$ cat src/rtl/morse_key_sequencer_if.sv
// rtl/morse_key_sequencer_if.sv - letter request/handshake and key output bundle for the Morse sequencer
interface morse_key_sequencer_if;
    logic       req;
    logic [3:0] pattern;
    logic [2:0] length;
    logic       abort;
    logic       key_out;
    logic       busy;
    logic       done;
    logic       err;

    modport master (
        output req, pattern, length, abort,
        input  key_out, busy, done, err
    );

    modport slave (
        input  req, pattern, length, abort,
        output key_out, busy, done, err
    );
endinterface

$ cat src/rtl/morse_key_sequencer.sv
// rtl/morse_key_sequencer.sv - times the marks, spaces and letter gap of one Morse letter onto a key line
module morse_key_sequencer #(
    parameter int UNIT_CYCLES = 25_000_000,
    parameter int DASH_UNITS  = 3,
    parameter int GAP_UNITS   = 3
) (
    input  logic                  clk,
    input  logic                  reset,
    morse_key_sequencer_if.slave  bus
);
    localparam int MAX_UNITS = (DASH_UNITS > GAP_UNITS) ? DASH_UNITS : GAP_UNITS;
    localparam int CNT_W     = $clog2(MAX_UNITS * UNIT_CYCLES + 1);

    localparam logic [CNT_W-1:0] DOT_LAST  = CNT_W'(UNIT_CYCLES - 1);
    localparam logic [CNT_W-1:0] DASH_LAST = CNT_W'(DASH_UNITS * UNIT_CYCLES - 1);
    localparam logic [CNT_W-1:0] GAP_LAST  = CNT_W'(GAP_UNITS * UNIT_CYCLES - 1);

    typedef enum logic [1:0] {
        IDLE  = 2'd0,
        MARK  = 2'd1,
        SPACE = 2'd2,
        GAP   = 2'd3
    } state_t;

    state_t           state, state_n;
    logic [CNT_W-1:0] cnt, cnt_n;
    logic [3:0]       sreg, sreg_n;
    logic [2:0]       elems, elems_n;
    logic             err_q, err_n;
    logic             legal;
    logic [CNT_W-1:0] mark_last;

    assign legal     = (bus.length != 3'd0) && (bus.length <= 3'd4);
    assign mark_last = sreg[0] ? DASH_LAST : DOT_LAST;

    always_ff @(posedge clk or posedge reset) begin
        if (reset) begin
            state <= IDLE;
            cnt   <= '0;
            sreg  <= '0;
            elems <= '0;
            err_q <= 1'b0;
        end else begin
            state <= state_n;
            cnt   <= cnt_n;
            sreg  <= sreg_n;
            elems <= elems_n;
            err_q <= err_n;
        end
    end

    always_comb begin
        state_n = state;
        cnt_n   = cnt + CNT_W'(1);
        sreg_n  = sreg;
        elems_n = elems;
        err_n   = 1'b0;
        case (state)
            IDLE: begin
                cnt_n = '0;
                if (bus.req) begin
                    if (legal) begin
                        sreg_n  = bus.pattern;
                        elems_n = bus.length;
                        state_n = MARK;
                    end else begin
                        err_n = 1'b1;
                    end
                end
            end
            MARK: begin
                if (cnt == mark_last) begin
                    cnt_n   = '0;
                    elems_n = elems - 3'd1;
                    // The letter gap absorbs the final inter-element space.
                    if (elems > 3'd1) begin
                        state_n = SPACE;
                        sreg_n  = {1'b0, sreg[3:1]};
                    end else begin
                        state_n = GAP;
                    end
                end
            end
            SPACE: begin
                if (cnt == DOT_LAST) begin
                    cnt_n   = '0;
                    state_n = MARK;
                end
            end
            GAP: begin
                if (cnt == GAP_LAST) begin
                    cnt_n   = '0;
                    state_n = IDLE;
                end
            end
            default: begin
                cnt_n   = '0;
                state_n = IDLE;
            end
        endcase
        if (bus.abort && (state != IDLE)) begin
            state_n = IDLE;
            cnt_n   = '0;
        end
    end

    // Outputs decode the registered state so async reset drops the key at once.
    assign bus.key_out = (state == MARK);
    assign bus.busy    = (state != IDLE);
    assign bus.done    = (state == GAP) && (cnt == GAP_LAST);
    assign bus.err     = err_q;
endmodule

$ cat src/flat_wrapper.sv
// flat-port wrapper written by rule: the top's interface ports become plain ports
module morse_key_sequencer_flat 
#(
    parameter int UNIT_CYCLES = 25_000_000,
    parameter int DASH_UNITS  = 3,
    parameter int GAP_UNITS   = 3
)
  (clk, reset, bus_req, bus_pattern, bus_length, bus_abort, bus_key_out, bus_busy, bus_done, bus_err);
  morse_key_sequencer_if bus_i ();
  input  logic clk;
  input  logic reset;
  input wire logic [$bits(bus_i.req)-1:0] bus_req;
  input wire logic [$bits(bus_i.pattern)-1:0] bus_pattern;
  input wire logic [$bits(bus_i.length)-1:0] bus_length;
  input wire logic [$bits(bus_i.abort)-1:0] bus_abort;
  output wire logic [$bits(bus_i.key_out)-1:0] bus_key_out;
  output wire logic [$bits(bus_i.busy)-1:0] bus_busy;
  output wire logic [$bits(bus_i.done)-1:0] bus_done;
  output wire logic [$bits(bus_i.err)-1:0] bus_err;
  assign bus_i.req = bus_req;
  assign bus_i.pattern = bus_pattern;
  assign bus_i.length = bus_length;
  assign bus_i.abort = bus_abort;
  assign bus_key_out = bus_i.key_out;
  assign bus_busy = bus_i.busy;
  assign bus_done = bus_i.done;
  assign bus_err = bus_i.err;
  morse_key_sequencer #(.UNIT_CYCLES(UNIT_CYCLES), .DASH_UNITS(DASH_UNITS), .GAP_UNITS(GAP_UNITS)) u_core (.clk(clk), .reset(reset), .bus(bus_i));
endmodule
$ cat config.mk
export PLATFORM = asap7
export DESIGN_NAME = morse_key_sequencer_flat
export DESIGN_NICKNAME = d
export VERILOG_FILES = /design/src/rtl/morse_key_sequencer_if.sv /design/src/rtl/morse_key_sequencer.sv /design/src/flat_wrapper.sv
export SDC_FILE = /design/constraint.sdc
export NUM_CORES = 1
export LEC_CHECK = 0
export ABC_CLOCK_PERIOD_IN_PS = 660
export BUFFER_PORTS_ARGS = -buffer_cell BUFx4_ASAP7_75t_R
export CAP_MARGIN = 15
export CORE_MARGIN = 3
export CORE_UTILIZATION = 35
export CORNER = WC
export DETAILED_ROUTE_END_ITERATION = 16
export GPL_ROUTABILITY_DRIVEN = 0
export HOLD_SLACK_MARGIN = 10.0
export PLACE_DENSITY_LB_ADDON = 0.08
export SETUP_SLACK_MARGIN = 50.0
export SYNTH_ARGS = -nofsm -noshare
export SYNTH_HDL_FRONTEND = slang
export SYNTH_SLANG_ARGS = --single-unit
$ cat constraint.sdc
# times in ps, capacitances in fF
create_clock -name clk -period 660 [get_ports clk]
set_input_delay 132 -clock clk [delete_from_list [all_inputs] [get_ports clk]]
set_output_delay 132 -clock clk [all_outputs]
set_load 1 [all_outputs]
After elaboration in Yosys (flattened, before gate mapping)
Index checks and enable logic that the tools add are counted.
{ "classes": {"n_addsub": 2, "order_cmp": 2, "n_eq_ne": 15, "muxes": 26, "reduce_logical": 10} }
{ "ops": {"columns": ["cell", "n"], "rows": [
  ["two-way mux 27 bit", 5],
  ["one-hot mux 27 bit (4 select lines)", 1],
  ["adder 27 x 1 -> 27 bit, second input constant", 1],
  ["== test 27 x 25 -> 1 bit, second input constant", 1],
  ["== test 27 bit", 1],
  ["== test 27 bit, second input constant", 1],
  ["two-way mux 4 bit", 4],
  ["two-way mux 2 bit", 6],
  ["!= test 3 x 1 -> 1 bit, second input constant", 4],
  ["AND reduction 5 bit", 2],
  ["two-way mux 3 bit", 3],
  ["one-hot mux 2 bit (4 select lines)", 1],
  ["one-hot mux 4 bit (2 select lines)", 1],
  ["!= test 2 x 1 -> 1 bit, second input constant", 3],
  ["one-hot mux 3 bit (2 select lines)", 1],
  ["== test 2 bit, second input constant", 2],
  ["two-way mux 1 bit", 4],
  ["AND reduction 4 bit", 1],
  ["nonzero test 2 bit", 2],
  ["> comparator 3 x 1 -> 1 bit, second input constant", 1],
  ["<= comparator 3 bit, second input constant", 1],
  ["logical AND 1 bit", 3],
  ["!= test 3 x 2 -> 1 bit, second input constant", 1],
  ["nonzero test 3 bit", 1],
  ["other kinds (4)", 4]
]} }
{ "word_totals": {"regBits": 37} }

Longest topological paths before layout
Gate-level depths: netlist of run 1.
{ "depth": {"ltp_word": 6, "depth_mapped": 9, "ltp_nobuf": 7} }

Least setup slack after synthesis of run 1
No wires, ideal clock.
{ "synth_timing": {"path_type": "register to register", "start": "register u_core.cnt[0]", "end": "register u_core.cnt[26]", "t_arrival_ps": 528.0, "setup_slack_ps": 98.3, "stages_incl_launch_ff": 7, "synth_period_minus_slack_ps": 561.7, "cell_sequence": "DFFASRHQNx1 > OR5x2 > OR3x1 > OR5x1 > OR4x1 > XOR2x2 > AND2x2"} }
{ "synth_between": {"elab_chain_cells": 4} }
{ "synth_rtl": {"columns": ["item", "line", "source"], "rows": [
  ["start, declared", "morse_key_sequencer.sv:26", "logic [CNT_W-1:0] cnt, cnt_n;"],
  ["start signal, assigned", "morse_key_sequencer.sv:45", "cnt <= cnt_n;"],
  ["adder 27 x 1 -> 27 bit, or another cell as far along", "morse_key_sequencer.sv:54", "cnt_n = cnt + CNT_W'(1);"],
  ["two-way mux 27 bit (on tied branches)", "morse_key_sequencer.sv:91, morse_key_sequencer.sv:85, morse_key_sequencer.sv:72", null],
  ["one-hot mux 27 bit (4 select lines) *", "morse_key_sequencer.sv:58", "case (state)"],
  ["two-way mux 27 bit *", "morse_key_sequencer.sv:101", "if (bus.abort && (state != IDLE)) begin"],
  ["net u_core.cnt_n[26]", "morse_key_sequencer.sv:26", null]
]} }
Mark *: on every way through the listed nets, which the timed path passes. The rest lies on a longest branch.
A chain may end at the register's enable or synchronous reset.

Worst setup path after layout of run 1
{ "layout_timing": {"start": "register u_core.cnt[14]", "end": "output port bus_done"} }
{ "layout_between": {"elab_chain_cells": 2} }
{ "layout_rtl": {"columns": ["item", "line", "source"], "rows": [
  ["== test 27 bit", "morse_key_sequencer.sv:110", "assign bus.done = (state == GAP) && (cnt == GAP_LAST);"],
  ["logical AND 1 bit", "morse_key_sequencer.sv:110", null],
  ["end, declared", "flat_wrapper.sv:18", "output wire logic [$bits(bus_i.done)-1:0] bus_done;"]
]} }
Every way passes these cells.

==> results.md, run 1 <==
- Final count of pins violating max slew: 0
- F_max: approximately 1700 MHz
- Combinational fraction of design power: a little under half
- Die H: about 15 um
- Final setup viols: 0
- Seq pwr share: around a third
- Fin crit period: between 500 and 600 ps
- DR WL M4: 32 um
- Reg2reg path depth: 8
- Slew HR: roughly a fifth
- Clk slew on worst S/H paths: 51 ps
- Worst setup path class: flip-flop to output pin
- Period utilization: ~90%
- Syn_area_per_cell: approximately 0.15 um^2
- Hold Path Depth: 2
- DRT M2 WL: approximately 250 um
- Synth cell count leaders: DFFASRHQNx1, AND3x1, NAND2x1
- Async set or reset register ratio after synthesis: 100%
- Drt drc: 0
- Sw Ratio: a little over two fifths
- Hold WS: just over 70 ps
- Yosys reg bits: 37
- Total number of vias: about 2100
- Primary FF master, synth: DFFASRHQNx1
- Hold EP: u_core.state[1]
- Die width: 15.4 um
- Critical Path Start Type: flip-flop
- Area share of the largest cell type after synthesis: approximately 46%
- VDD IR max: about 1400 uV
- Post-route setup TNS: 0 ps
- WL M3: approximately 280 um
- Hold Path Class: input pin to flip-flop
- RSZ-0062 raised after global routing: false
- Critical path arrival: between 400 and 500 ps
- Pre-Repair DR Iteration Count: 3
- # diodes: 0
- Clock sink total: 37
- Post-DRT Antenna Nets: 0
- H-tree Lvls: 2
- Final Cell Area: 36.9 um^2
- Placed Instances: between 300 and 400
- Worst-Skew Late Latency: 78 ps
- Fraction of layout cells with a size suffix above 1: about 27%
- Overall routing resource usage: 3.18%
- Final Hold Vio Count: 0
- Synth area leaders: DFFASRHQNx1, AND3x1, NAND2x1, OR3x1, AOI21x1
- Vias in the first global route: 1913
- Count leader, synth: DFFASRHQNx1
- Clock power frac: 18.1%
- TritonCTS clock tree: done
- Overflow after GRT: 0
- Final wirelength: between 500 and 600 um
- P_leak: ~350 nW
- Finished Layout Cells: about 340
- Mapped Cells: 206
- Critical Path End Type: output pin
- Area leader, netlist: DFFASRHQNx1
- Boundary Pins: 15
- Worst R2R Setup Slack: about 74 ps
- Yosys warnings: 1
- Setup Skew: approximately 8 ps
- Reg2reg start: u_core.cnt[3]
- Crit path max fanout: 4
- Pwr dens: approximately 4100 mW/mm^2
- CORE AREA: 82.8 um^2
- Synthesized cell area: just over 30 um^2
- Net switching power: ~0.063 mW
- Area after DPL: ~35 um^2
- Fillers: around 440
- Sequential area share after synthesis: between 40% and 50%
- Initial core utilization: between 30% and 40%
- Routed len/inst: around 1.7 um
- Required time worst endpoint: ~530 ps
- Int Power: roughly 0.088 mW
- Hold-fix buffers, CTS: 0
- Area Overhead vs Synth: 20.2%
- Vias per std cell: 6.09
- Starting DRT DRC Count: 41
- Worst Max-Slew Pin Slew: roughly 250 ps
- Cell row count: 33
- IO Port Bufs: 14
- Final-stage net count: ~290
- Clock root cell: BUFx2
- Hold Crit Start: bus_abort
- CTS Buffer Depth: 2
- Worst reg2reg endpoint: u_core.cnt[22]
- First-pass GRT wire length: about 970 um
- Die ar.: 236 um^2
- Status: complete, no violations
- Unique cell type count in the Yosys netlist: 34
- Largest net degree at the start of global routing: 38
- Max-Cap Viols: 0
- Detail Placement HPWL: approximately 430 um
- CTS buffer count: 5
[worst max-delay path by stage]
stage	from	endpoint
after global placement	u_core.cnt[0]	u_core.cnt[26]
after CTS	u_core.cnt[14]	bus_done
after floorplan	u_core.cnt[0]	u_core.cnt[26]
after detailed placement	u_core.cnt[0]	u_core.cnt[26]
final	u_core.cnt[14]	bus_done
after global routing	u_core.cnt[14]	bus_done
[timing repair]
action,4_1_cts,5_1_grt
pin swaps,2,4
setup buffers,8,8
setup endpoints to repair,1,1
gates resized for setup,1,1
[kinds of logic after synthesis]
kind of cell / synth area share [%]
AND/OR/NAND/NOR: 33.4
XOR/XNOR: 3.14
buffers and inverters: 4.90
flip-flops: 45.7
AO/OA/AOI/OAI: 12.7
other: 0.143
[cells in the final DEF (no fill, tap or decap)]
master	instances
TIEHIx1	37
OR4x1	5
BUFx4	14
OR5x1	4
BUFx8	1
OR5x2	2
AND5x1	1
OA211x2	3
AOI22x1	1
NOR2x1	6
AOI21x1	8
OR2x6	1
AND2x4	1
AO21x1	8
OR2x2	7
NAND2x1	26
AO31x2	1
OAI22x1	2
AND2x2	5
AOI211x1	1
AND3x1	31
BUFx2	26
AND4x2	1
INVx2	1
INVx1	10
DFFASRHQNx1	37
XNOR2x2	1
AO32x1	1
AND4x1	2
XOR2x2	5
OAI21x1	7
NOR3x2	1
OR2x4	4
OR3x1	13
OA22x2	1
[power groups by stage]
| stage | logic [mW] | registers (mW) | clock network [mW] |
|---|---|---|---|
| 2_1_floorplan | 0.0675 | 0.0522 | 0 |
| 3_3_place_gp | 0.0727 | 0.0532 | 0 |
| 3_5_place_dp | 0.0717 | 0.0534 | 0 |
| 4_1_cts | 0.0733 | 0.0515 | 0.0283 |
| 5_1_grt | 0.0772 | 0.0521 | 0.0304 |
| 6_report | 0.0727 | 0.0515 | 0.0274 |
[area by class of cell]
type                            count  area, um^2  share of cell area, %
Multi-Input combinational cell    149        15.3                   41.5
Sequential cell                    37        14.0                   38.0
Timing Repair Buffer               34        2.89                   7.83
Tap cell                           66        1.92                   5.22
Tie cell                           37        1.62                   4.39
Clock buffer                        7       0.612                   1.66
Inverter                           11       0.496                   1.34
[state kept, by name (all words and copies together), names as in the netlist]
name	flops
u_core.cnt	27
u_core.sreg	4
u_core.elems	3
u_core.state	2
u_core.bus.err	1
[metrics by stage]
| stage | total power [mW] | setup WS (ps) | util (%) |
|---|---|---|---|
| final | 0.152 | 67.0 | 44.6 |
| after global routing | 0.160 | 50.7 | 44.6 |
| after CTS | 0.153 | 50.3 | 43.7 |
| after detailed placement | 0.125 | 92.1 | 42.2 |
| after global placement | 0.126 | 96.0 | 42.2 |
| after floorplan | 0.120 | 98.3 | - |
[layer usage]
| layer | global-route usage [%] | part of all wire [%] | vias to the layer above |
|---|---|---|---|
| M1 | - | - | 822 |
| M2 | 7.47 | 43 | 1176 |
| M3 | 5.73 | 47 | 60 |
| M4 | 1.08 | 5.4 | 19 |
| M5 | 1.24 | 4.9 | 0 |
| M6 | 0 | 0 | 0 |
| M7 | 0 | 0 | - |
[critical path, cell delays in order (launching register included)]
cell,delay [ps]
DFFASRHQNx1,107
OR2x2,50
OR5x2,95
NOR3x2,26
AND5x1,66
BUFx4,39
Power figures use the tool's default switching activity.
==> run 2, diff against run 1 <==
CORE_ASPECT_RATIO = 1.1   (was unset)
==> results.md, run 2 (synthesis gave the netlist of run 1 again) <==
- Area Overhead vs Synth: 20.2% (about the same)
- Sequential cell area: 14.0 um^2 (unchanged)
- Drt drc: 0 (unchanged)
- Largest reg by FF count: u_core.cnt
- P_leak: 350 nW (-0.94%)
- Worst Max-Slew Pin Slew: 254 ps (+0.194 ps)
- Top flop regs: u_core.cnt x27, u_core.sreg x4, u_core.elems x3
- Reg2reg path depth: 7 (-1)
- Boundary Pins: 15 (unchanged)
- Final count of pins violating max slew: 0 (unchanged)
- Critical Path Start Type: flip-flop
- Required time worst endpoint: 713 ps (+185 ps)
- Total number of vias: 2077 (unchanged)
- Largest net degree at the start of global routing: 38 (unchanged)
- Largest register FFs: 27 (unchanged)
- RSZ-0062 raised after global routing: true
- Pre-Repair DR Iteration Count: 2 (-1)
- Fraction of layout cells with a size suffix above 1: 26.7% (-0.53 points)
- Hold Path Class: input pin to flip-flop
- Max-Cap Viols: 0 (unchanged)
- Final wirelength: 574 um (-3.0%)
- F_max: 1670 MHz (-1.2%)
- Slowest CP cell: OR5x1
- Area of the multi-input gates: 15.3 um^2 (unchanged)
- CP max stage delay: 104 ps (-3 ps)
- Period utilization: 90.9% (+1.1 points)
- Crit path cell chain: OR5x2 > BUFx3 > OR3x1 > OR5x1 > OR4x1 > XOR2x2 > AND2x2
- Die H: 15.8 um (+3.0%)
- Overall routing resource usage: 3.02% (-0.16 points)
- Pwr dens: 4130 mW/mm^2 (+0.56%)
- TritonCTS clock tree: done
- H-tree Lvls: 2 (unchanged)
- Worst setup path class: flip-flop to flip-flop
- Overflow after GRT: 0 (unchanged)
- Post-route setup TNS: 0 ps (unchanged)
- Setup Skew: 9.00 ps (+1.18 ps)
- Initial core utilization: 36.7% (-0.41 points)
- Slew HR: 20.6% (-0.060 points)
- Starting DRT DRC Count: 53 (+29%)
- Detail Placement HPWL: 421 um (-2.2%)
- CTS Buffer Depth: 2 (unchanged)
- Status: complete, no violations
- Hold Path Depth: 2 (unchanged)
- Fin crit period: 600 ps (+6.93 ps)
- Critical path arrival: 653 ps (+192 ps)
- Final setup viols: 0 (unchanged)
- Worst setup margin: 60.1 ps (-6.93 ps)
- Die width: 14.9 um (-2.8%)
- Commonest cells after routing, fill and taps aside: DFFASRHQNx1, TIEHIx1, AND3x1
- CTS buffer count: 5 (unchanged)
- Post-DRT Antenna Nets: 0 (unchanged)
- VDD IR max: 1110 uV (-21%)
- Crit path max fanout: 8 (+4)
- Vias per std cell: 6.06 (-0.58%)
- IO Port Bufs: 14 (unchanged)
- Vias in the first global route: 1977 (+3.3%)
- Hold WS: 69.7 ps (-1.99 ps)
- Place WS: 71.6 ps (-20.5 ps)
- Worst-Skew Late Latency: 79 ps (about the same)
- Clock root cell: BUFx2
- Fillers: 459 (+4.6%)
- Critical Path End Type: flip-flop
- # diodes: 0 (unchanged)
- Clock sink total: 37 (unchanged)
- Critical Path Source: u_core.cnt[1]
- Reg2reg start: u_core.cnt[1]
- Die ar.: 236 um^2 (about the same)
- CORE AREA: 83.7 um^2 (+1.1%)
- Clk slew on worst S/H paths: 50 ps (-2 ps)
- Hold Crit Start: bus_abort
- Routed len/inst: 1.67 um (-3.6%)
- First-pass GRT wire length: 943 um (-2.3%)
- Final-stage net count: 284 (-0.70%)
- Final Hold Vio Count: 0 (unchanged)
- Cell row count: 35 (+6.1%)
[run 2: per-layer routing]
| metal | routed length (um) | global-route usage (%) |
|---|---|---|
| M2 | 239 | 6.55 |
| M3 | 285 | 6.01 |
| M4 | 23 | 0.952 |
| M5 | 24 | 1.11 |
| M6 | 0 | 0 |
| M7 | 0 | 0 |
[run 2: path summary, 6_finish.rpt]
path                                    to  slack [ps]
setup / recovery            u_core.cnt[26]          60
hold / removal             u_core.state[1]          70
setup reg to reg            u_core.cnt[26]          60
hold reg to reg             u_core.sreg[2]          83
max in group asynchronous   u_core.sreg[2]         477
min in group asynchronous  u_core.state[0]         117
[run 2: layout make-up]
type,count,area share [%]
timing repair buffer,32,7.47
inverter,11,1.34
clock buffer,7,1.66
multi-input combinational,149,41.6
tap,70,5.54
tie,37,4.39
sequential,37,38.0
[run 2: where the power goes]
| part | internal (mW) | switching (mW) | total, mW |
|---|---|---|---|
| clock | 0.0112 | 0.0161 | 0.0273 |
| sequential | 0.0449 | 0.00842 | 0.0534 |
| combinational | 0.0330 | 0.0385 | 0.0717 |
| total | 0.0891 | 0.0630 | 0.152 |
[run 2: repair_timing]
item                       4_1_cts  5_1_grt
pin swaps                        1        3
setup endpoints to repair        1        2
resized for setup                1        1
hold buffers                     0        0
setup buffers                    7       10
[run 2: metrics by stage]
step                std cells  utilization [%]  power [mW]  area (um^2)
floorplan                 242                -       0.120         32.3
global placement          319             41.6       0.125         34.8
detailed placement        319             41.6       0.124         34.8
CTS                       333             43.0       0.152         36.0
global route              343             44.1       0.160         36.9
finish                    343             44.1       0.152         36.9
[run 2: worst max-delay path, delay by kind of cell, from the launching register on]
kind,cells,cell delay (ps)
and+or+nand+nor,5,379
buffers and inverters,1,38
DFF,1,102
xor gates and xnor gates,1,55
